<file path="config.mk">
export PLATFORM = asap7
export DESIGN_NAME = mult16_array
export DESIGN_NICKNAME = d
export VERILOG_FILES = /design/src/rtl/mult16_array_pkg.sv /design/src/rtl/mult_array_stage.sv /design/src/rtl/mult16_array.sv
export SDC_FILE = /design/constraint.sdc
export NUM_CORES = 1
export LEC_CHECK = 0
export BUFFER_PORTS_ARGS = -buffer_cell BUFx4_ASAP7_75t_R
export CAP_MARGIN = 20
export CORE_UTILIZATION = 58
export CORNER = WC
export CTS_BUF_LIST = BUFx2_ASAP7_75t_R BUFx4_ASAP7_75t_R BUFx8_ASAP7_75t_R
export DETAILED_ROUTE_END_ITERATION = 7
export PLACE_DENSITY_LB_ADDON = 0.25
export SETUP_SLACK_MARGIN = 50.0
export SYNTH_ARGS = -nofsm -noshare
export SYNTH_HDL_FRONTEND = slang
export SYNTH_SLANG_ARGS = --single-unit
</file>
<file path="constraint.sdc">
# times in ps, capacitances in fF
create_clock -name clk -period 1210 [get_ports clk]
set_clock_uncertainty 10 [all_clocks]
set_input_delay 181.5 -clock clk [delete_from_list [all_inputs] [get_ports clk]]
set_output_delay 181.5 -clock clk [all_outputs]
set_load 3 [all_outputs]
</file>
<file path="src/rtl/mult16_array_pkg.sv">
// rtl/mult16_array_pkg.sv - shared helpers for the pipelined array multiplier
// Purpose: stage-count arithmetic and the Baugh-Wooley correction constant.
// Contents:
//   MAX_W         widest operand the helpers support
//   ceil_div()    rounded-up integer division, used for the array stage count
//   bw_correction() constant with bits w and 2w-1 set for signed operands, zero otherwise
package mult16_array_pkg;

    localparam int MAX_W = 64;

    function automatic int ceil_div(input int n, input int d);
        return (n + d - 1) / d;
    endfunction

    // Baugh-Wooley needs +2^w and +2^(2w-1) on top of the partially inverted rows.
    function automatic logic [2*MAX_W-1:0] bw_correction(input int w, input bit sgn);
        logic [2*MAX_W-1:0] one;
        logic [2*MAX_W-1:0] c;
        one = {{(2*MAX_W-1){1'b0}}, 1'b1};
        c   = '0;
        if (sgn) begin
            c = (one << w) | (one << (2*w - 1));
        end
        return c;
    endfunction

endpackage

</file>
<file path="src/rtl/mult_array_stage.sv">
// rtl/mult_array_stage.sv - one registered group of partial-product rows
// Purpose: adds ROWS shifted partial-product rows (starting at row ROW_BASE)
//          into the incoming running sum and registers sum and operands.
// Ports:
//   clk      in   clock, rising edge
//   reset    in   asynchronous active-high clear
//   sum_i    in   running sum from the previous stage (2*W)
//   a_i      in   multiplicand travelling with the sum (W)
//   b_i      in   multiplier travelling with the sum (W)
//   sum_o    out  registered running sum including this stage's rows
//   a_o      out  registered multiplicand
//   b_o      out  registered multiplier
module mult_array_stage
    import mult16_array_pkg::*;
#(
    parameter int W        = 16,
    parameter int SIGNED   = 0,
    parameter int ROW_BASE = 0,
    parameter int ROWS     = 4
) (
    input  logic           clk,
    input  logic           reset,
    input  logic [2*W-1:0] sum_i,
    input  logic [W-1:0]   a_i,
    input  logic [W-1:0]   b_i,
    output logic [2*W-1:0] sum_o,
    output logic [W-1:0]   a_o,
    output logic [W-1:0]   b_o
);

    // Carry-propagate chain: chain[r+1] = chain[r] + row r of this group.
    logic [2*W-1:0] chain [0:ROWS];
    logic [2*W-1:0] sum_q;
    logic [W-1:0]   a_q;
    logic [W-1:0]   b_q;

    assign chain[0] = sum_i;

    for (genvar r = 0; r < ROWS; r++) begin : g_row
        localparam int I = ROW_BASE + r;
        logic [W-1:0] pp;

        // Signed rows invert the bits where exactly one operand index is the
        // sign position; the sign-by-sign bit stays true.
        if (SIGNED != 0 && I == W - 1) begin : g_msb_row
            assign pp = {a_i[W-1] & b_i[I], ~(a_i[W-2:0] & {(W-1){b_i[I]}})};
        end else if (SIGNED != 0) begin : g_sgn_row
            assign pp = {~(a_i[W-1] & b_i[I]), a_i[W-2:0] & {(W-1){b_i[I]}}};
        end else begin : g_uns_row
            assign pp = a_i & {W{b_i[I]}};
        end

        assign chain[r+1] = chain[r] + ({{W{1'b0}}, pp} << I);
    end

    always_ff @(posedge clk or posedge reset) begin
        if (reset) begin
            sum_q <= '0;
            a_q   <= '0;
            b_q   <= '0;
        end else begin
            sum_q <= chain[ROWS];
            a_q   <= a_i;
            b_q   <= b_i;
        end
    end

    assign sum_o = sum_q;
    assign a_o   = a_q;
    assign b_o   = b_q;

endmodule

</file>
<file path="src/rtl/mult16_array.sv">
// rtl/mult16_array.sv - pipelined array multiplier with selectable output slice
// Purpose: one operand pair per clock, product slice out after 1+S cycles,
//          S = ceil(W/ROWS_PER_STAGE); no backpressure.
// Ports:
//   clk        in   clock, rising edge
//   reset      in   asynchronous active-high clear of every pipeline register
//   in_valid   in   a/b valid this cycle
//   a          in   multiplicand (W)
//   b          in   multiplier (W)
//   out_valid  out  product valid this cycle
//   product    out  full_product[OUT_LSB+OUT_W-1:OUT_LSB]
module mult16_array
    import mult16_array_pkg::*;
#(
    parameter int W              = 16,
    parameter int SIGNED         = 0,
    parameter int ROWS_PER_STAGE = 4,
    parameter int OUT_LSB        = 0,
    parameter int OUT_W          = 2*W
) (
    input  logic             clk,
    input  logic             reset,
    input  logic             in_valid,
    input  logic [W-1:0]     a,
    input  logic [W-1:0]     b,
    output logic             out_valid,
    output logic [OUT_W-1:0] product
);

    localparam int S = ceil_div(W, ROWS_PER_STAGE);
    localparam logic [2*MAX_W-1:0] CORR_FULL = bw_correction(W, SIGNED != 0);
    localparam logic [2*W-1:0]     CORR      = CORR_FULL[2*W-1:0];

    logic [W-1:0] a_q;
    logic [W-1:0] b_q;
    logic         valid_q;

    always_ff @(posedge clk or posedge reset) begin
        if (reset) begin
            a_q     <= '0;
            b_q     <= '0;
            valid_q <= 1'b0;
        end else begin
            a_q     <= a;
            b_q     <= b;
            valid_q <= in_valid;
        end
    end

    // The correction constant seeds the running sum, so no extra adder is needed.
    logic [2*W-1:0] sum_pipe [0:S];
    logic [W-1:0]   a_pipe   [0:S];
    logic [W-1:0]   b_pipe   [0:S];

    assign sum_pipe[0] = CORR;
    assign a_pipe[0]   = a_q;
    assign b_pipe[0]   = b_q;

    for (genvar s = 0; s < S; s++) begin : g_stage
        // The last group takes whatever rows remain.
        localparam int NROWS = ((s + 1) * ROWS_PER_STAGE > W) ? (W - s * ROWS_PER_STAGE)
                                                             : ROWS_PER_STAGE;
        mult_array_stage #(
            .W        (W),
            .SIGNED   (SIGNED),
            .ROW_BASE (s * ROWS_PER_STAGE),
            .ROWS     (NROWS)
        ) u_stage (
            .clk   (clk),
            .reset (reset),
            .sum_i (sum_pipe[s]),
            .a_i   (a_pipe[s]),
            .b_i   (b_pipe[s]),
            .sum_o (sum_pipe[s+1]),
            .a_o   (a_pipe[s+1]),
            .b_o   (b_pipe[s+1])
        );
    end

    // Valid shifts alongside the array registers, one bit per array stage.
    logic [S-1:0] vpipe_q;
    logic [S-1:0] vpipe_d;
    logic [S:0]   vshift;

    assign vshift  = {vpipe_q, valid_q};
    assign vpipe_d = vshift[S-1:0];

    always_ff @(posedge clk or posedge reset) begin
        if (reset) begin
            vpipe_q <= '0;
        end else begin
            vpipe_q <= vpipe_d;
        end
    end

    assign out_valid = vpipe_q[S-1];
    assign product   = sum_pipe[S][OUT_LSB +: OUT_W];

    // Operands leaving the last stage and bits outside the slice go nowhere.
    logic unused_bits;
    assign unused_bits = ^{a_pipe[S], b_pipe[S], sum_pipe[S], vshift[S]};

endmodule

</file>
# After elaboration in Yosys (flattened, before gate mapping)
# Cells that the tools add are included.
[op_classes]
add_sub_neg = 15
n_mul = 0
n_div = 0
n_lt_le_gt_ge = 0
n_eq_ne = 0
shift = 0
n_mux = 0
bitwise_logic = 16
n_reduce_logical = 0
[op_table]
columns = ["operator", "n"]
rows = [
  ["16-bit AND", 16],
  ["32-bit by 18-bit adder with 32-bit output", 1],
  ["32-bit by 19-bit adder with 32-bit output", 1],
  ["32-bit by 20-bit adder with 32-bit output", 1],
  ["32-bit by 21-bit adder with 32-bit output", 1],
  ["32-bit by 22-bit adder with 32-bit output", 1],
  ["32-bit by 23-bit adder with 32-bit output", 1],
  ["32-bit by 24-bit adder with 32-bit output", 1],
  ["32-bit by 25-bit adder with 32-bit output", 1],
  ["32-bit by 26-bit adder with 32-bit output", 1],
  ["32-bit by 27-bit adder with 32-bit output", 1],
  ["32-bit by 28-bit adder with 32-bit output", 1],
  ["32-bit by 29-bit adder with 32-bit output", 1],
  ["32-bit by 30-bit adder with 32-bit output", 1],
  ["32-bit by 31-bit adder with 32-bit output", 1],
  ["16-bit by 17-bit adder with 18-bit output", 1],
]
[totals]
ff_bits = 261
latch_bits = 0
ramBits = 0
rom_bits = 0
input_bits = 35
memories = 0

# Logic depth before layout (Yosys ltp)
[logic_depth]
depth_word = 5
depth_mapped = 22
mapped_depth_nobuf = 19

# Modules after synthesis
# A second synthesis with hierarchy kept.
[unflattened]
hier_cells = 2027
hier_area_um2 = 286.089
[modules_own_cells]
columns = ["module", "n_inst", "cells_per_inst", "area_per_inst_um2"]
rows = [
  ["mult_array_stage at g_stage[1].u_stage", 1, 538, 72.565],
  ["mult_array_stage at g_stage[0].u_stage", 1, 531, 72.390],
  ["mult_array_stage at g_stage[2].u_stage", 1, 460, 64.108],
  ["mult_array_stage at g_stage[3].u_stage", 1, 421, 60.142],
  ["mult16_array", 1, 77, 16.884],
]

# Worst setup path after synthesis
# OpenSTA, ideal clock, no wires.
[synth_timing]
kind = "flip-flop to flip-flop"
start = "reg g_stage[0].u_stage.b_q[6]"
end = "reg g_stage[1].u_stage.sum_q[22]"
t_arrival_ps = 1075.5
slack_ps = 90.3
path_stages_with_launch = 23
n_path_buf = 3
period_less_slack_ps = 1119.7
cell_sequence = "DFFASRHQNx1 -> BUFx2 -> BUFx2 -> NOR2x1 -> XNOR2x2 -> XNOR2x2 -> FAx1 -> INVx1 -> FAx1 -> INVx1 -> AND3x1 -> BUFx2 -> FAx1 -> FAx1 -> INVx1 -> MAJx2 -> OA221x2 -> AO211x2 -> AO31x2 -> OA211x2 -> OA31x2 -> OA211x2 -> XNOR2x2"
[synth_lines]
columns = ["element", "line", "rtl"]
rows = [
  ["start: declaration", "mult_array_stage.sv:35", "logic [W-1:0] b_q;"],
  ["start signal: assignment", "mult_array_stage.sv:64", "b_q <= b_i;"],
  ["end signal: assignment", "mult_array_stage.sv:62", "sum_q <= chain[ROWS];"],
  ["end: declaration", "mult_array_stage.sv:33", "logic [2*W-1:0] sum_q;"],
]

==> metrics.txt <==
# TYPE chip_impl_metric gauge
chip_impl_metric{name="vias",unit=""} 12100
chip_impl_metric{name="power.density_cell_area",unit="nW/um2"} 4220
chip_impl_metric{name="n_antenna_cell",unit=""} 0
chip_impl_info{name="rsz0062_at_grt",value="false"} 1
chip_impl_metric{name="arrival",unit="ps"} 1212
chip_impl_metric{name="detail_route.vias_per_cell",unit=""} 6.14
chip_impl_metric{name="report.final.hold_viol_count",unit=""} 0
chip_impl_metric{name="floorplan.io_pins",unit=""} 68
chip_impl_info{name="worstSetupPathType",value="reg2reg"} 1
chip_impl_metric{name="max_rail_drop_vdd",unit="uV"} 1640
chip_impl_metric{name="num-nets-final",unit=""} 1996
chip_impl_metric{name="detail-route-antenna-nets",unit=""} 0
chip_impl_metric{name="flow.area_growth_from_synthesis",unit="%"} 10.9
chip_impl_metric{name="cts_hold_repair.buffers",unit=""} 0
chip_impl_metric{name="drt_pass1_iterations",unit=""} 4
chip_impl_metric{name="htree_num_levels",unit=""} 1
chip_impl_metric{name="post-route-period-util",unit="%"} 92.3
chip_impl_info{name="holdPathEnd",value="valid_q"} 1
chip_impl_metric{name="length_of_routed_m3_wiring",unit="mm"} 1.91
chip_impl_metric{name="total_power",unit="mW"} 1.03
chip_impl_metric{name="buffer_ports.inserted",unit=""} 67
chip_impl_metric{name="finalWeightedCongestion",unit=""} 0.581
chip_impl_metric{name="netlist-cell-type-count",unit=""} 40
chip_impl_metric{name="worstPathMaxFanout",unit=""} 12
chip_impl_metric{name="route.detailed.wl_per_inst",unit="um"} 1.59
chip_impl_info{name="min_from",value="in_valid"} 1
chip_impl_metric{name="die_area",unit="um2"} 461
chip_impl_metric{name="syn_avg_cell_area",unit="um2"} 0.142
chip_impl_metric{name="cts-resized-gates",unit=""} 0
chip_impl_metric{name="m4RoutedLength",unit="um"} 168
chip_impl_metric{name="timing.final.setup_violations",unit=""} 0
chip_impl_metric{name="ys_async_sr_fraction",unit="%"} 100
chip_impl_metric{name="clock_pin_slew_worst_setup_and_hold_paths",unit="ps"} 23
chip_impl_metric{name="worstSkewPairLatency",unit="ps"} 143
chip_impl_metric{name="timing.fmax",unit="MHz"} 896
chip_impl_info{name="cp-end-kind",value="flip-flop"} 1
chip_impl_info{name="timing.critical_path.from_type",value="flip-flop"} 1
chip_impl_info{name="cts_tree",value="done"} 1
chip_impl_metric{name="clock_tree.buffer_depth",unit=""} 3
chip_impl_metric{name="global_route.usage.total",unit="%"} 8.75
chip_impl_metric{name="timing.reg2reg.worst_path_depth",unit=""} 15
chip_impl_metric{name="routed_wl",unit="mm"} 3.13
chip_impl_metric{name="core-area",unit="um2"} 372
chip_impl_metric{name="report.final.slew_viol_count",unit=""} 0
chip_impl_metric{name="fin_crit",unit="ps"} 1116
chip_impl_metric{name="numCtsBuffers",unit=""} 27
chip_impl_metric{name="floorplan.initialDensity",unit="%"} 59.1
chip_impl_metric{name="syn-instance-count",unit=""} 1547
chip_impl_metric{name="reg2reg_slack",unit="ps"} 94
chip_impl_metric{name="grt_start_max_net_pins",unit=""} 82
chip_impl_metric{name="p_leak",unit="nW"} 2060
chip_impl_metric{name="first_pass_grt_wire_length",unit="mm"} 5.47
chip_impl_metric{name="drc",unit=""} 0
chip_impl_metric{name="worstHoldPathCells",unit=""} 1
chip_impl_info{name="clock_tree.root_cell",value="BUFx4"} 1
chip_impl_metric{name="synth-seq-area-share",unit="%"} 36.9
chip_impl_metric{name="ys_ff_latch",unit=""} 214
chip_impl_metric{name="hpwlAfterDp",unit="mm"} 2.64
chip_impl_metric{name="yosysWarnings",unit=""} 1
chip_impl_metric{name="cts_post_setup_buffers_inserted",unit=""} 0
chip_impl_metric{name="tightestPinTransition",unit="ps"} 285
chip_impl_info{name="rr_endpoint",value="g_stage[1].u_stage.sum_o[21]"} 1
chip_impl_metric{name="grt_pass1_vias",unit=""} 12400
chip_impl_info{name="status",value="complete, no violations"} 1
chip_impl_metric{name="globalRoute.totalOverflow",unit=""} 0
chip_impl_metric{name="dr.first_iter.drc_count",unit=""} 315
chip_impl_metric{name="chipWidth",unit="um"} 21.5
chip_impl_metric{name="drv.max_cap_violation_count",unit=""} 0
chip_impl_metric{name="final.setup.tns",unit="ps"} 0
chip_impl_metric{name="critical_path_required",unit="ps"} 1305
chip_impl_metric{name="die_y",unit="um"} 21.5
chip_impl_metric{name="mappedNetlistArea",unit="um2"} 220
chip_impl_info{name="rr_startpoint",value="g_stage[0].u_stage.b_o[4]"} 1
chip_impl_metric{name="m2_length",unit="um"} 969
chip_impl_info{name="postSynth.topFlopCell",value="DFFASRHQNx1"} 1
chip_impl_metric{name="relSlewSlack",unit="%"} 10.8
chip_impl_metric{name="layout-drive-gt1-share",unit="%"} 29.3
chip_impl_metric{name="clkSinkCount",unit=""} 214
chip_impl_info{name="min_path_type",value="in2reg"} 1
chip_impl_metric{name="rows",unit=""} 71
==> cells by family (layout without fill, tap and decap cells) <==
| kind of cell | Yosys count | after routing | synth area share, % |
|---|---|---|---|
| AND/OR/NAND/NOR | 425 | 425 | 17.1 |
| buffers and inverters | 387 | 461 | 8.48 |
| flip-flops | 214 | 214 | 36.9 |
| adder cells (fa/ha/maj) | 210 | 210 | 17.2 |
| XOR/XNOR | 176 | 176 | 12.9 |
| AO/OA/AOI/OAI | 134 | 134 | 7.42 |
| other | 1 | 214 | 0.0199 |
==> cells in the mapped netlist, types with 2 or more instances <==
master | count | area share [%]
INVx1 | 333 | 6.6
NOR2x1 | 234 | 9.3
DFFASRHQNx1 | 214 | 37
FAx1 | 140 | 13
XNOR2x2 | 115 | 8.4
OR2x2 | 72 | 2.9
MAJx2 | 70 | 4.2
XOR2x2 | 54 | 3.9
BUFx2 | 49 | 1.6
NAND2x1 | 36 | 1.4
OA21x2 | 32 | 1.5
AND2x2 | 31 | 1.2
AO21x1 | 24 | 0.96
OR3x1 | 19 | 0.76
AND3x1 | 15 | 0.60
OA211x2 | 14 | 0.74
OAI21x1 | 14 | 0.74
AO221x1 | 10 | 0.66
OA22x2 | 8 | 0.53
AND4x1 | 7 | 0.33
OR4x1 | 7 | 0.33
XNOR2x1 | 6 | 0.48
AOI21x1 | 5 | 0.27
AO22x1 | 4 | 0.24
AO32x1 | 4 | 0.21
OA31x2 | 4 | 0.40
OAI22x1 | 4 | 0.27
AOI22x1 | 3 | 0.20
BUFx3 | 3 | 0.12
OR5x1 | 3 | 0.16
AO211x2 | 2 | 0.21
BUFx4f | 2 | 0.11
OA221x2 | 2 | 0.21
==> per-layer routing <==
layer  share of wire (%)  GRT usage [%]  vias to the layer above
M7                     0              0                        -
M6                     0              0                        0
M5                   2.8           1.95                        0
M4                   5.4           1.58                       93
M3                    61           21.9                      361
M2                    31           16.5                     7000
M1                     -              -                     4670
==> worst max-delay path by stage <==
stage	startpoint	to	slack, ps	cells past startpoint
after CTS	g_stage[0].u_stage.b_o[4]	g_stage[1].u_stage.sum_o[21]	106	15
after global placement	g_stage[0].u_stage.b_o[4]	g_stage[1].u_stage.sum_o[21]	123	15
final	g_stage[0].u_stage.b_o[4]	g_stage[1].u_stage.sum_o[21]	94	15
after detailed placement	g_stage[0].u_stage.b_o[4]	g_stage[1].u_stage.sum_o[21]	117	15
after global routing	g_stage[0].u_stage.b_o[4]	g_stage[1].u_stage.sum_o[21]	60	15
after floorplan	g_stage[0].u_stage.b_o[6]	g_stage[1].u_stage.sum_o[22]	90	22
==> per-stage QoR <==
stage / area (um2) / hold WS (ps) / setup slack, ps / instances / utilization (%)
after floorplan: 229 / 57.2 / 90.3 / 1760 / -
final: 244 / 39.6 / 93.7 / 1976 / 65.6
after CTS: 244 / 31.2 / 106 / 1976 / 65.6
after global placement: 238 / 57.2 / 123 / 1934 / 63.9
after detailed placement: 238 / 57.6 / 117 / 1934 / 63.9
after global routing: 244 / 23.9 / 59.6 / 1976 / 65.6
==> report_power, final <==
part           total [mW]  internal [mW]  leakage [nW]  switching (mW)
combinational       0.663          0.357          1420           0.304
sequential          0.237          0.214           529          0.0229
clock               0.129         0.0750           114          0.0538
==> worst max-delay path: stages, from the launching register on <==
cell	delay, ps
DFFASRHQNx1	131
BUFx2	89
NOR2x1	48
FAx1	70
INVx1	30
FAx1	64
INVx1	26
FAx1	176
OA211x2	107
AO21x1	38
OR5x1	73
AO32x1	52
AOI22x1	34
AND4x1	60
OR4x1	32
XOR2x2	34
==> state kept, by name (all words and copies together), names as in the netlist <==
name / count
a_q: 16
b_q: 16
g_stage.u_stage.a_o: 48
g_stage.u_stage.b_o: 24
g_stage.u_stage.sum_o: 105
valid_q: 1
vpipe_q: 4
==> cells in the final DEF, fill, tap and decap left out, drive strengths merged, types with 2 or more instances in the layout <==
cell	Yosys	routed
OA211	14	14
AO21	25	25
AOI21	5	5
AND2	31	31
MAJ	70	70
OR3	19	19
AO22	4	4
DFFASRHQN	214	214
OAI21	14	14
AND4	7	7
OR4	7	7
AO211	2	2
INV	333	335
XNOR2	121	121
OA221	2	2
BUF	54	126
OA21	32	32
AOI22	3	3
NAND2	36	36
OA22	8	8
TIEHI	1	214
OR5	3	3
AO221	10	10
AO32	4	4
XOR2	55	55
AND3	15	15
OAI22	4	4
NOR2	234	234
FA	140	140
OR2	72	72
OA31	4	4
==> area by class of cell <==
class,instances,area (um2)
inverters,333,14.6
repair buffers,86,8.31
flip-flops and latches,214,81.1
clock inverters,2,0.117
clock buffers,40,6.17
tie cells,214,9.36
fillers,1959,128
multi-input cells,945,120
well taps,142,4.14
No activity file was read; power rests on OpenSTA's default activity.
